$ cat src/rtl/multi_sprite_unit.sv
// multi_sprite_unit
//   Holds N_SPRITES moving square sprites. Once per frame, on the pixel that
//   starts the last visible line (pxl_x==0, pxl_y==HEIGHT-1), it sweeps every
//   sprite in turn and does three things for each one:
//     - retires a sprite that has been hit,
//     - applies thrust to sprite 0,
//     - moves the sprite by its velocity.
//   It also renders the sprites: each pixel gives a registered
//   Draw/Draw_id/RGB result one cycle later, and the lowest index wins.
//
//   Build option: define SPRITE_WRAP_EN for Asteroids-style wrap-around at the
//   screen edges. By default sprites clamp at the edges and bounce.
//
// Ports
//   clk, reset          clock, synchronous active-high reset
//   pxl_x, pxl_y        current raster position
//   B, sin_val, cos_val thrust request and heading for sprite 0
//   collision           per-sprite hit pulses (ignored for inactive sprites)
//   spawn_*             spawn handshake, target id, position and velocity;
//                       spawn_ready is high only while idle
//   colors              {R,G,B} nibbles per sprite, sprite i at [12*i +: 12]
//   Red/Green/Blue      registered pixel colour (0 when nothing is drawn)
//   Draw, Draw_id       registered coverage flag and index of the winning sprite
module multi_sprite_unit #(
  parameter int WIDTH        = 640,
  parameter int HEIGHT       = 480,
  parameter int N_SPRITES    = 4,
  parameter int SIZE         = 64,
  parameter int FRAC_BITS    = 6,
  parameter int THRUST_SHIFT = 12
) (
  input  logic                          clk,
  input  logic                          reset,
  input  logic [$clog2(WIDTH)-1:0]      pxl_x,
  input  logic [$clog2(HEIGHT)-1:0]     pxl_y,
  input  logic                          B,
  input  logic signed [17:0]            sin_val,
  input  logic signed [17:0]            cos_val,
  input  logic [N_SPRITES-1:0]          collision,
  input  logic                          spawn_valid,
  output logic                          spawn_ready,
  input  logic [3:0]                    spawn_id,
  input  logic [$clog2(WIDTH)-1:0]      spawn_x,
  input  logic [$clog2(HEIGHT)-1:0]     spawn_y,
  input  logic signed [15:0]            spawn_vx,
  input  logic signed [15:0]            spawn_vy,
  input  logic [12*N_SPRITES-1:0]       colors,
  output logic [3:0]                    Red,
  output logic [3:0]                    Green,
  output logic [3:0]                    Blue,
  output logic                          Draw,
  output logic [3:0]                    Draw_id
);

  localparam int XW   = $clog2(WIDTH);
  localparam int YW   = $clog2(HEIGHT);
  localparam int PXW  = XW + FRAC_BITS;
  localparam int PYW  = YW + FRAC_BITS;
  localparam int PMAX = (PXW > PYW) ? PXW : PYW;
  // Working width for position arithmetic. It has room for the position,
  // a full 16-bit velocity, the sign and one carry bit.
  localparam int AW   = ((PMAX > 16) ? PMAX : 16) + 4;
  localparam int IDW  = (N_SPRITES > 1) ? $clog2(N_SPRITES) : 1;

  localparam logic [1:0] S_IDLE   = 2'd0;
  localparam logic [1:0] S_UPDATE = 2'd1;
  localparam logic [1:0] S_DONE   = 2'd2;

  localparam logic signed [AW-1:0] SAT_HI = AW'(32767);
  localparam logic signed [AW-1:0] SAT_LO = -AW'(32768);

`ifdef SPRITE_WRAP_EN
  localparam logic signed [AW-1:0] RANGE_X = AW'(WIDTH << FRAC_BITS);
  localparam logic signed [AW-1:0] RANGE_Y = AW'(HEIGHT << FRAC_BITS);
`else
  localparam logic signed [AW-1:0] LIM_X = AW'((WIDTH - SIZE) << FRAC_BITS);
  localparam logic signed [AW-1:0] LIM_Y = AW'((HEIGHT - SIZE) << FRAC_BITS);
`endif

  function automatic logic signed [AW-1:0] sext16(input logic signed [15:0] v);
    return {{(AW-16){v[15]}}, v};
  endfunction

  function automatic logic signed [AW-1:0] sext18(input logic signed [17:0] v);
    return {{(AW-18){v[17]}}, v};
  endfunction

  function automatic logic signed [15:0] sat16(input logic signed [AW-1:0] v);
    if (v > SAT_HI)      return 16'sh7fff;
    else if (v < SAT_LO) return -16'sh8000;
    else                 return v[15:0];
  endfunction

`ifndef SPRITE_WRAP_EN
  // Negating -32768 overflows, so the result is saturated to +32767.
  function automatic logic signed [15:0] neg16(input logic signed [15:0] v);
    return sat16(-sext16(v));
  endfunction
`endif

  logic [1:0]              state;
  logic [IDW-1:0]          idx;
  logic                    trig_q;
  logic [N_SPRITES-1:0]    active;
  logic [N_SPRITES-1:0]    hit;
  logic [PXW-1:0]          pos_x [N_SPRITES];
  logic [PYW-1:0]          pos_y [N_SPRITES];
  logic signed [15:0]      vel_x [N_SPRITES];
  logic signed [15:0]      vel_y [N_SPRITES];

  logic                    frame_start;
  logic                    spawn_acc;
  logic signed [17:0]      thr_x, thr_y;
  logic signed [15:0]      vx_t, vy_t, vx_n, vy_n;
  logic signed [AW-1:0]    nx, ny;
  logic [PXW-1:0]          px_n;
  logic [PYW-1:0]          py_n;

  logic                    draw_c;
  logic [3:0]              draw_id_c;
  logic [11:0]             rgb_c;
  logic [XW+1:0]           sx;
  logic [YW+1:0]           sy;

  logic                    draw_p1;
  logic [3:0]              draw_id_p1;
  logic [11:0]             rgb_p1;

  assign frame_start = (pxl_x == XW'(0)) && (pxl_y == YW'(HEIGHT - 1));
  assign spawn_ready = (state == S_IDLE);
  assign spawn_acc   = spawn_valid && spawn_ready;
  assign thr_x       = cos_val >>> THRUST_SHIFT;
  assign thr_y       = sin_val >>> THRUST_SHIFT;

  // Motion step for the sprite that idx currently selects.
  always_comb begin
    vx_t = vel_x[idx];
    vy_t = vel_y[idx];
    if (idx == '0 && B) begin
      vx_t = sat16(sext16(vel_x[idx]) + sext18(thr_x));
      vy_t = sat16(sext16(vel_y[idx]) + sext18(thr_y));
    end
    vx_n = vx_t;
    vy_n = vy_t;
    nx = {{(AW-PXW){1'b0}}, pos_x[idx]} + sext16(vx_t);
    ny = {{(AW-PYW){1'b0}}, pos_y[idx]} + sext16(vy_t);
`ifdef SPRITE_WRAP_EN
    if (nx[AW-1])           nx = nx + RANGE_X;
    else if (nx >= RANGE_X) nx = nx - RANGE_X;
    if (ny[AW-1])           ny = ny + RANGE_Y;
    else if (ny >= RANGE_Y) ny = ny - RANGE_Y;
`else
    if (nx[AW-1]) begin
      nx   = '0;
      vx_n = neg16(vx_t);
    end else if (nx > LIM_X) begin
      nx   = LIM_X;
      vx_n = neg16(vx_t);
    end
    if (ny[AW-1]) begin
      ny   = '0;
      vy_n = neg16(vy_t);
    end else if (ny > LIM_Y) begin
      ny   = LIM_Y;
      vy_n = neg16(vy_t);
    end
`endif
    px_n = nx[PXW-1:0];
    py_n = ny[PYW-1:0];
  end

  // Pixel coverage. The loop runs from the highest index down, so the last
  // match it records is the lowest-index sprite.
  always_comb begin
    draw_c    = 1'b0;
    draw_id_c = '0;
    rgb_c     = '0;
    sx        = '0;
    sy        = '0;
    for (int i = N_SPRITES - 1; i >= 0; i--) begin
      sx = {2'b00, pos_x[i][PXW-1:FRAC_BITS]};
      sy = {2'b00, pos_y[i][PYW-1:FRAC_BITS]};
      if (active[i] &&
          ({2'b00, pxl_x} >= sx) && ({2'b00, pxl_x} < sx + (XW+2)'(SIZE)) &&
          ({2'b00, pxl_y} >= sy) && ({2'b00, pxl_y} < sy + (YW+2)'(SIZE))) begin
        draw_c    = 1'b1;
        draw_id_c = 4'(i);
        rgb_c     = colors[12*i +: 12];
      end
    end
  end

  always_ff @(posedge clk) begin
    if (reset) begin
      state      <= S_IDLE;
      idx        <= '0;
      trig_q     <= 1'b0;
      active     <= '0;
      hit        <= '0;
      for (int i = 0; i < N_SPRITES; i++) begin
        pos_x[i] <= '0;
        pos_y[i] <= '0;
        vel_x[i] <= '0;
        vel_y[i] <= '0;
      end
      draw_p1    <= 1'b0;
      draw_id_p1 <= '0;
      rgb_p1     <= '0;
    end else begin
      // trig_q makes the sweep start on the first cycle of the trigger
      // pixel only, so a held pixel cannot start a second sweep.
      trig_q <= frame_start;
      case (state)
        S_IDLE: begin
          if (frame_start && !trig_q) begin
            state <= S_UPDATE;
            idx   <= '0;
          end
        end
        S_UPDATE: begin
          if (idx == IDW'(N_SPRITES - 1)) state <= S_DONE;
          else                            idx   <= idx + 1'b1;
        end
        S_DONE:  state <= S_IDLE;
        default: state <= S_IDLE;
      endcase

      for (int i = 0; i < N_SPRITES; i++) begin
        if (spawn_acc && spawn_id == 4'(i)) begin
          // A spawn overrides a collision on the same sprite in the same cycle.
          pos_x[i]  <= {spawn_x, {FRAC_BITS{1'b0}}};
          pos_y[i]  <= {spawn_y, {FRAC_BITS{1'b0}}};
          vel_x[i]  <= spawn_vx;
          vel_y[i]  <= spawn_vy;
          active[i] <= 1'b1;
          hit[i]    <= 1'b0;
        end else begin
          if (collision[i] && active[i]) hit[i] <= 1'b1;
          if (state == S_UPDATE && idx == IDW'(i) && active[i]) begin
            if (hit[i]) begin
              active[i] <= 1'b0;
              hit[i]    <= 1'b0;
            end else begin
              pos_x[i] <= px_n;
              pos_y[i] <= py_n;
              vel_x[i] <= vx_n;
              vel_y[i] <= vy_n;
            end
          end
        end
      end

      // ---- stage p1: registered pixel result ----
      draw_p1    <= draw_c;
      draw_id_p1 <= draw_id_c;
      rgb_p1     <= rgb_c;
    end
  end

  assign Draw    = draw_p1;
  assign Draw_id = draw_id_p1;
  assign Red     = rgb_p1[11:8];
  assign Green   = rgb_p1[7:4];
  assign Blue    = rgb_p1[3:0];

endmodule
$ cat config.mk
export PLATFORM = asap7
export DESIGN_NAME = multi_sprite_unit
export DESIGN_NICKNAME = d
export VERILOG_FILES = /design/src/rtl/multi_sprite_unit.sv
export SDC_FILE = /design/constraint.sdc
export NUM_CORES = 1
export LEC_CHECK = 0
export ABC_AREA = 0
export BUFFER_PORTS_ARGS = -buffer_cell BUFx2_ASAP7_75t_R
export CAP_MARGIN = 20
export CORE_UTILIZATION = 40
export CORNER = BC
export CTS_BUF_LIST = BUFx2_ASAP7_75t_R BUFx4_ASAP7_75t_R BUFx8_ASAP7_75t_R
export CTS_CLUSTER_DIAMETER = 15
export CTS_CLUSTER_SIZE = 24
export DETAILED_ROUTE_END_ITERATION = 6
export GPL_ROUTABILITY_DRIVEN = 1
export SYNTH_ARGS = -nofsm -noshare
export SYNTH_HDL_FRONTEND = slang
export SYNTH_SLANG_ARGS = --single-unit
$ cat constraint.sdc
# times in ps, capacitances in fF
create_clock -name clk -period 1713 [get_ports clk]
set_clock_uncertainty 10 [all_clocks]
set_input_delay 85.65 -clock clk [delete_from_list [all_inputs] [get_ports clk]]
set_output_delay 85.65 -clock clk [all_outputs]
set_load 1 [all_outputs]
==> Word-level counts from Yosys, hierarchy flattened <==
Memories as Yosys holds them, arrays and structs flattened. A register that Yosys moved wholly into a read port is not among the register bits.
Cells that the tools add are included.
{ "word_totals": {"ff_bits": 30, "ram_bits": 252, "elab_cells": 300, "memories": 4} }
{ "op_classes": {"n_reduce_logical": 63, "eq_ne": 11, "n_bitwise": 32, "n_lt_le_gt_ge": 26, "n_addsub": 15, "mux": 133} }
{ "mem_list": {"columns": ["memory", "depth", "width", "rd", "rd_ports_with_merged_regs", "wr", "line", "text"], "rows": [
  ["pos_x", 4, 16, 5, 1, 4, "106", "logic [PXW-1:0] pos_x [N_SPRITES];"],
  ["vel_x", 4, 16, 1, 1, 4, "108", "logic signed [15:0] vel_x [N_SPRITES];"],
  ["vel_y", 4, 16, 1, 1, 4, "109", "logic signed [15:0] vel_y [N_SPRITES];"],
  ["pos_y", 4, 15, 5, 1, 4, "107", "logic [PYW-1:0] pos_y [N_SPRITES];"]
]} }
{ "op_table": {"columns": ["cell", "n"], "rows": [
  ["$mux 16", 40],
  ["$mux 15", 10],
  ["$mux 1", 63],
  ["$gt 17x16->1 const B", 3],
  ["$mux 12", 4],
  ["$add 10x7->11 const B", 4],
  ["$lt 10x11->1", 4],
  ["$add 9x7->10 const B", 4],
  ["$ge 10x10->1", 4],
  ["$gt 20x16->1 const B", 2],
  ["$lt 20x16->1 const B", 2],
  ["$lt 9x10->1", 4],
  ["$neg 16->20", 2],
  ["$ge 9x9->1", 4],
  ["$logic_and 1x1->1", 36],
  ["$add 16x6->17", 2],
  ["$lt 17x16->1 const B", 2],
  ["$or 1x1->1", 32],
  ["$mux 2", 14],
  ["$add 17x16->18", 1],
  ["$gt 18x17->1 const B", 1],
  ["$reduce_bool 2->1", 9],
  ["$add 16x16->17", 1],
  ["$logic_not 10->1", 1],
  ["17 further kinds", 31]
]} }

==> Depth between registers and ports, before layout <==
Gate-level depths: netlist of run 1.
{ "depth": {"word_depth": 12, "depth_mapped": 37} }

==> Worst setup path before layout of run 1 <==
No wires, ideal clock.
{ "synth_path": {"path_kind": "register -> register", "start": "register (tool-made name)", "end": "memory vel_y[1][2]", "setup_ps": 10.1, "setup_slack_ps": 868.7, "t_required_ps": 1692.9, "period_less_slack_ps": 844.3, "stages_incl_launch_ff": 36, "arrival_time_ps": 824.2, "path_cell_list": "DFFHQNx1 > BUFx6f > BUFx12f > BUFx6f > BUFx12f > BUFx3 > BUFx3 > BUFx3 > BUFx2 > NAND2x1 > OA211x2 > NOR2x1 > XNOR2x2 > AND4x1 > NOR2x1 > FAx1 > OR2x2 > BUFx2 > OA211x2 > OR4x1 > BUFx2 > AND2x2 > FAx1 > INVx1 > MAJx2 > AO21x1 > AO21x1 > AO31x2 > OA211x2 > OA211x2 > AND4x1 > OR4x2 > OA211x2 > AO221x1 > OA211x2 > OA211x2"} }
{ "synth_lines": {"columns": ["element", "line"], "rows": [
  ["end, declared", "109"]
]} }

==> results of run 1 <==
synth_stat cells (all sizes together), types with 89 or more instances:
cell type  count  area, µm²
DFFHQN       282      82.23
OR3           95      8.311
AO32         135      15.75
NAND2        232      20.30
OA211        247      28.81
INV          308      13.50
AO21         267      23.36
NOR2         158      13.82
AND3          91      7.961
OR2          100      8.748
AND2         135      11.81
BUF          250      19.90
OA21          89      9.083
MAJ           91      11.94
metal layers:
metal | wire (µm) | up-vias | global-route usage
M1 | - | 10830 | -
M2 | 3891 | 16940 | 0.2883
M3 | 5458 | 2419 | 0.2683
M5 | 253 | 4 | 0.01960
M4 | 1392 | 236 | 0.03021
M7 | 0 | - | 0
M6 | 3 | 0 | 0
worst register-to-register path, delay by kind of cell, from the launching register on:
family                   cells  stage delay (ps)
flip-flops                   1               97
AO/OA/AOI/OAI               17              643
adder cells (fa/ha/maj)      4              141
buffers and inverters        2               67
AND/OR/NAND/NOR              5              197
flip-flops by register name, indices dropped and copies added, names as in the netlist, named ones only:
name / cells
Draw: 1
vel_x: 64
vel_y: 64
pos_y: 60
Draw_id: 2
trig_q: 1
state: 2
rgb_p1: 12
pos_x: 64
hit: 4
idx: 2
active: 4
power groups by stage:
| stage | combinational [mW] | clock (mW) | sequential (mW) |
|---|---|---|---|
| after floorplan | 0.122 | 0 | 0.262 |
| after global placement | 0.144 | 0 | 0.263 |
| after detailed placement | 0.145 | 0 | 0.263 |
| after CTS | 0.146 | 0.144 | 0.253 |
| after global routing | 0.152 | 0.150 | 0.253 |
| final | 0.148 | 0.144 | 0.253 |
cells by family (layout without fill, tap and decap cells):
group / after synthesis / in the layout / share of synthesized area
XOR/XNOR: 72 / 72 / 0.03259
AND/OR/NAND/NOR: 940 / 940 / 0.2430
flip-flops: 282 / 282 / 0.2315
adder cells (fa/ha/maj): 97 / 97 / 0.03706
other: 1 / 2 / 0.0001231
buffers and inverters: 558 / 517 / 0.09403
AO/OA/AOI/OAI: 1055 / 1055 / 0.3617
cell usage in the layout (no fill, tap or decap), types with 12 or more instances in the layout:
cell,netlist,layout
XNOR2x2,55,55
AO222x2,33,33
AND4x1,33,33
OAI21x1,53,53
XOR2x2,15,15
AO211x2,16,16
NOR2x1,158,158
AO221x1,60,60
OR2x2,100,100
OR3x1,95,95
OA21x2,89,89
AOI211x1,29,29
BUFx3,18,25
BUFx8,0,17
AO31x2,22,22
AND3x1,91,89
OR4x1,47,47
OA31x2,12,12
MAJx2,91,91
INVx1,307,306
AOI21x1,37,37
DFFHQNx1,282,280
AOI221x1,30,30
OA211x2,247,247
NAND2x1,232,232
BUFx2,219,158
AO32x1,135,135
OR5x1,12,12
AO21x1,267,267
AND2x2,135,135
NOR3x1,20,20
path summary, 6_finish.rpt:
check / slack [ps] / endpoint / startpoint
max: 549 / vel_x[1][12] / register
min reg2reg: 27 / vel_y[1][0] / vel_y[1][0]
min: 18 / rgb_p1[3] / colors[3]
max reg2reg: 549 / vel_x[1][12] / register
final cells by class:
type                    instances  area [µm²]
fillers                      4435       522.1
multi-input cells            2164       239.6
flip-flops and latches        282       82.27
repair buffers                183       13.84
inverters                     308       13.52
well taps                     276       8.048
clock buffers                  18       3.047
clock inverters                 8       1.254
tie cells                       2     0.08748
stage by stage:
| stage | std cells | utilization | hold slack [ps] | setup slack, ps | total power [mW] |
|---|---|---|---|---|---|
| 5_1_grt | 3241 | 0.4092 | 13.70 | 531.4 | 0.5554 |
| 3_5_place_dp | 3215 | 0.4044 | 26.30 | 581.6 | 0.4083 |
| 3_3_place_gp | 3214 | 0.4041 | 26.47 | 582.3 | 0.4064 |
| 2_1_floorplan | 3006 | - | 25.27 | 868.7 | 0.3839 |
| 6_report | 3241 | 0.4092 | 18.08 | 549.0 | 0.5443 |
| 4_1_cts | 3241 | 0.4092 | 13.59 | 580.4 | 0.5427 |
==> out/metrics.json, run 1 <==
{
  "cts-root-to-sink-buffers": 3,
  "crit_path_end_kind": "register",
  "fp.coreArea_um2": 883.7,
  "gp_congestion": 0.6151,
  "clk_latency_ps": 70,
  "clock_power_share": 0.264,
  "port-buffer-count": 157,
  "grt_use_total": 0.1255,
  "slew_headroom": 0.2386,
  "share_of_flip_flops_with_an_asynchronous_set_or_reset_after_synthesis": 0,
  "synth_ff_type": "DFFHQNx1",
  "cp_num_cells": 28,
  "status": "completed",
  "global_route.overflow_total": 0,
  "rows": 110,
  "crit_path_frequent_cell": "OA211x2",
  "critPathMaxStageDelay_ps": 105,
  "seq_area_frac_synth": 0.2315,
  "insertedDiodeCount": 0,
  "timing.final.crit_share": 0.6795,
  "ff2ff_path_depth": 28,
  "finalSetupTns_ps": 0,
  "crit_path_start_kind": "register",
  "route.vias.total": 30440,
  "total_switching_power_mw": 0.1832,
  "syn_to_final_growth_pct": 1.806,
  "cts_resized": 0,
  "postSynthAreaPerCell_um2": 0.1182,
  "drt_iter0_drc": 934,
  "floorplan.die.width_um": 31.80,
  "yosys_warnings": 1,
  "first_pass_grt_wire_length_um": 15760,
  "critPathBufInv": 2,
  "die_height_um": 31.80,
  "initial_core_util": 0.4020,
  "hpwl_um": 7492,
  "grt_setup_unrepaired": "false",
  "leakage_nw": 253.8,
  "cts_hold_buf": 0,
  "power.combinational.fraction": 0.272,
  "totalWireLength_um": 11000,
  "drtAntennaViolNets": 0,
  "postLayoutCellArea_um2": 361.6,
  "grt_max_degree": 59,
  "die_area_um2": 1011,
  "critPathTopFamily": "compound AO/OA/AOI/OAI gates",
  "nNetsFinal": 3130,
  "ys_ff_latch": 282,
  "critPathRequiredTime_ps": 1760,
  "min_period_ps": 1164,
  "worst_hold_path.num_cells": 2,
  "final_layout_size_suffix_gt1_frac": 0.3521,
  "min-delay-path-class": "primary input to register",
  "worstMarginPinSlew_ps": 243.7,
  "yosysUniqueCellTypes": 48,
  "clock_sink_count": 282,
  "final-setup-viol-count": 0,
  "intPower_mw": 0.3608,
  "cts_inserted_buffers": 17,
  "finalMaxSlewViolations": 0,
  "worst_vdd_rail_ir_drop_mv": 0.6295,
  "tritoncts_clock_tree": "done",
  "max_clock_freq_mhz": 859.1,
  "worst_path_fanout_max": 40,
  "cts.htree.levels": 1,
  "clock_slew_at_reported_path_ffs_ps": 21,
  "drt_pre_antenna_iters": 4,
  "powerDensity_nw_per_um2": 1505,
  "cap_viol_max_count": 0,
  "cts_root_buffer": "BUFx8",
  "vias_per_cell": 9.391,
  "power.share.switching": 0.3366,
  "cts_setup_buffers": 0,
  "synthesis.area_um2": 355.2,
  "first_global_vias": 26570,
  "p_seq_frac": 0.464,
  "drt-wirelength-per-cell_um": 3.394,
  "finalHoldViolCount": 0,
  "worstPathArrival_ps": 1211,
  "synthCells": 3005,
  "io_pins": 184,
  "critPathSlowestCell": "AOI22x1",
  "crit_type": "register to register",
  "drt_drc_violations_left": 0,
  "placedInstanceArea_um2": 357.3
}
No activity file was read; power rests on OpenSTA's default activity.
==> inputs of run 2 (changes only) <==
==> constraint.sdc (replaced) <==
# times in ps, capacitances in fF
create_clock -name clk -period 980 [get_ports clk]
set_clock_uncertainty 10 [all_clocks]
set_input_delay 49 -clock clk [delete_from_list [all_inputs] [get_ports clk]]
set_output_delay 49 -clock clk [all_outputs]
set_load 1 [all_outputs]
==> out/metrics.json, run 2 (synthesis results as in run 1) <==
{
  "status": {"value": "completed", "change": "unchanged"},
  "fp.coreArea": {"value": 883.7, "unit": "µm²", "change": "unchanged"},
  "first_pass_grt_wire_length": {"value": 15780, "unit": "µm", "change": "was 15760 µm"},
  "critPathTopFamily": {"value": "compound AO/OA/AOI/OAI gates", "change": "unchanged"},
  "rows": {"value": 110, "change": "unchanged"},
  "critPathRequiredTime": {"value": 1022, "unit": "ps", "change": "was 1760 ps"},
  "initial_core_util": {"value": 0.4020, "change": "unchanged"},
  "nNetsFinal": {"value": 3222, "change": "was 3130"},
  "slew_headroom": {"value": 0.2638, "change": "was 0.2386"},
  "critPathMaxStageDelay": {"value": 70, "unit": "ps", "change": "was 105 ps"},
  "powerDensity": {"value": 2577, "unit": "nW/µm²", "change": "was 1505 nW/µm²"},
  "layout_top_registers": {"value": "pos_x x64, vel_x x64, vel_y x64", "change": "unchanged"},
  "die_area": {"value": 1011, "unit": "µm²", "change": "unchanged"},
  "final-setup-viol-count": {"value": 0, "change": "unchanged"},
  "hpwl": {"value": 7621, "unit": "µm", "change": "was 7492 µm"},
  "finalHoldViolCount": {"value": 0, "change": "unchanged"},
  "critPathBufInv": {"value": 2, "change": "unchanged"},
  "drtAntennaViolNets": {"value": 0, "change": "unchanged"},
  "worst_path_fanout_max": {"value": 53, "change": "was 40"},
  "crit_type": {"value": "register to register", "change": "unchanged"},
  "io_pins": {"value": 184, "change": "unchanged"},
  "die_height": {"value": 31.80, "unit": "µm", "change": "unchanged"},
  "critPathSlowestCell": {"value": "DFFHQNx3", "change": "was AOI22x1"},
  "cts_setup_buffers": {"value": 0, "change": "unchanged"},
  "worst_vdd_rail_ir_drop": {"value": 1.095, "unit": "mV", "change": "was 0.6295 mV"},
  "global_route.overflow_total": {"value": 0, "change": "unchanged"},
  "place.detailed.instances": {"value": 3236, "change": "was 3215"},
  "worstPathArrival": {"value": 998, "unit": "ps", "change": "was 1211 ps"},
  "totalWireLength": {"value": 10980, "unit": "µm", "change": "was 11000 µm"},
  "finalMaxSlewViolations": {"value": 0, "change": "unchanged"},
  "drt_iter0_drc": {"value": 1025, "change": "was 934"},
  "route.vias.total": {"value": 30370, "change": "was 30440"},
  "drt_drc_violations_left": {"value": 0, "change": "unchanged"},
  "drt_pre_antenna_iters": {"value": 5, "change": "was 4"},
  "insertedDiodeCount": {"value": 0, "change": "unchanged"},
  "grt_max_degree": {"value": 92, "change": "was 59"},
  "cts-root-to-sink-buffers": {"value": 3, "change": "unchanged"},
  "floorplan.die.width": {"value": 31.80, "unit": "µm", "change": "unchanged"},
  "place_ws": {"value": 62.99, "unit": "ps", "change": "was 581.6 ps"},
  "syn_to_final_growth": {"value": 3.912, "unit": "%", "change": "was 1.806%"},
  "final_layout_size_suffix_gt1_frac": {"value": 0.3718, "change": "was 0.3521"},
  "clk_latency": {"value": 68, "unit": "ps", "change": "was 70 ps"},
  "worstMarginPinSlew": {"value": 235.6, "unit": "ps", "change": "was 243.7 ps"},
  "post_layout_nonfiller_instances": {"value": 3334, "change": "was 3241"},
  "clock_slew_at_reported_path_ffs": {"value": 23, "unit": "ps", "change": "was 21 ps"},
  "tritoncts_clock_tree": {"value": "done", "change": "unchanged"},
  "min-delay-path-class": {"value": "primary input to register", "change": "unchanged"},
  "first_global_vias": {"value": 26900, "change": "was 26570"},
  "final_cell_mix": {"value": "INVx1, DFFHQNx1, AO21x1, OA211x2, BUFx2", "change": "was INVx1, DFFHQNx1, AO21x1, OA211x2, NAND2x1"},
  "clock_sink_count": {"value": 282, "change": "unchanged"},
  "fillers": {"value": 4480, "change": "was 4435"},
  "grt_use_total": {"value": 0.1254, "change": "was 0.1255"},
  "grt_setup_unrepaired": {"value": "false", "change": "unchanged"},
  "port-buffer-count": {"value": 157, "change": "unchanged"},
  "leakage": {"value": 260.5, "unit": "nW", "change": "was 253.8 nW"},
  "placedInstanceArea": {"value": 359.6, "unit": "µm²", "change": "was 357.3 µm²"},
  "cts_root_buffer": {"value": "BUFx8", "change": "unchanged"},
  "fin_worst_hold_slack": {"value": 3.475, "unit": "ps", "change": "was 18.08 ps"},
  "drt-wirelength-per-cell": {"value": 3.292, "unit": "µm", "change": "was 3.394 µm"},
  "min_period": {"value": 955.9, "unit": "ps", "change": "was 1164 ps"},
  "timing.final.ws_setup": {"value": 24.05, "unit": "ps", "change": "was 549.0 ps"},
  "crit_path_start_kind": {"value": "register", "change": "unchanged"},
  "postLayoutCellArea": {"value": 369.1, "unit": "µm²", "change": "was 361.6 µm²"},
  "cts.htree.levels": {"value": 1, "change": "unchanged"},
  "finalSetupTns": {"value": 0, "unit": "ps", "change": "unchanged"},
  "gp_congestion": {"value": 0.6172, "change": "was 0.6151"},
  "vias_per_cell": {"value": 9.109, "change": "was 9.391"},
  "crit_path_frequent_cell": {"value": "AO21x1", "change": "was OA211x2"},
  "cts_inserted_buffers": {"value": 16, "change": "was 17"},
  "timing.final.crit_share": {"value": 0.9755, "change": "was 0.6795"},
  "layout.cells.most_common": {"value": "INVx1", "change": "unchanged"},
  "crit_path_end_kind": {"value": "register", "change": "unchanged"},
  "max_clock_freq": {"value": 1046, "unit": "MHz", "change": "was 859.1 MHz"},
  "cap_viol_max_count": {"value": 0, "change": "unchanged"}
}
-- run 2: cell count changes in the layout (fill, tap and decap cells not counted), sizes merged --
| cell | change |
|---|---|
| INV | -4 |
| BUF | +97 |
-- run 2: tightest hold or removal path, cell delays in order --
cell and delay [ps]:
BUFx2 15, AO32x1 15, AO21x1 13
-- run 2: stage by stage --
step,power (mW),util
after floorplan,0.6708,-
after global placement,0.7138,0.4070
after detailed placement,0.7162,0.4070
after CTS,0.9492,0.4173
after global routing,0.9729,0.4177
final,0.9512,0.4177
-- run 2: path summary, 6_finish.rpt --
path,start,to,slack (ps),cells past startpoint
min,spawn_vy[15],vel_y[3][15],3,3
min reg2reg,vel_y[1][0],vel_y[1][0],27,1
max reg2reg,register,vel_x[2][14],24,27
max,register,vel_x[2][14],24,27
-- run 2: power breakdown --
part | leakage [nW] | internal (mW) | switching [mW]
sequential | 46.6 | 0.437 | 0.00419
clock | 3.20 | 0.0900 | 0.153
combinational | 211 | 0.110 | 0.156
total | 261 | 0.638 | 0.313
-- run 2: what timing repair did --
item | in CTS | in global routing
endpoints found under the setup margin | 0 | 26
hold endpoints to repair | 84 | 1
gates resized for setup | 0 | 3
hold buffers | 71 | 1
-- run 2: cell type report --
cell class	count	area [µm²]	area share
clock buffers	22	3.339	0.009045
clock inverters	4	0.6415	0.001738
inverters	308	13.76	0.03729
multi-input cells	2164	239.6	0.6491
flip-flops and latches	282	82.27	0.2229
well taps	276	8.048	0.02180
tie cells	2	0.08748	0.0002370
repair buffers	276	21.39	0.05795
-- run 2: routing by layer --
| layer | routed length [µm] | up-vias | GRT usage | share of wire |
|---|---|---|---|---|
| M7 | 0 | - | 0 | 0 |
| M6 | 3 | 0 | 0 | 0.00027 |
| M5 | 280 | 2 | 0.02059 | 0.026 |
| M4 | 1348 | 236 | 0.02781 | 0.12 |
| M3 | 5431 | 2351 | 0.2662 | 0.49 |
| M2 | 3912 | 16760 | 0.2915 | 0.36 |
| M1 | - | 11020 | - | - |
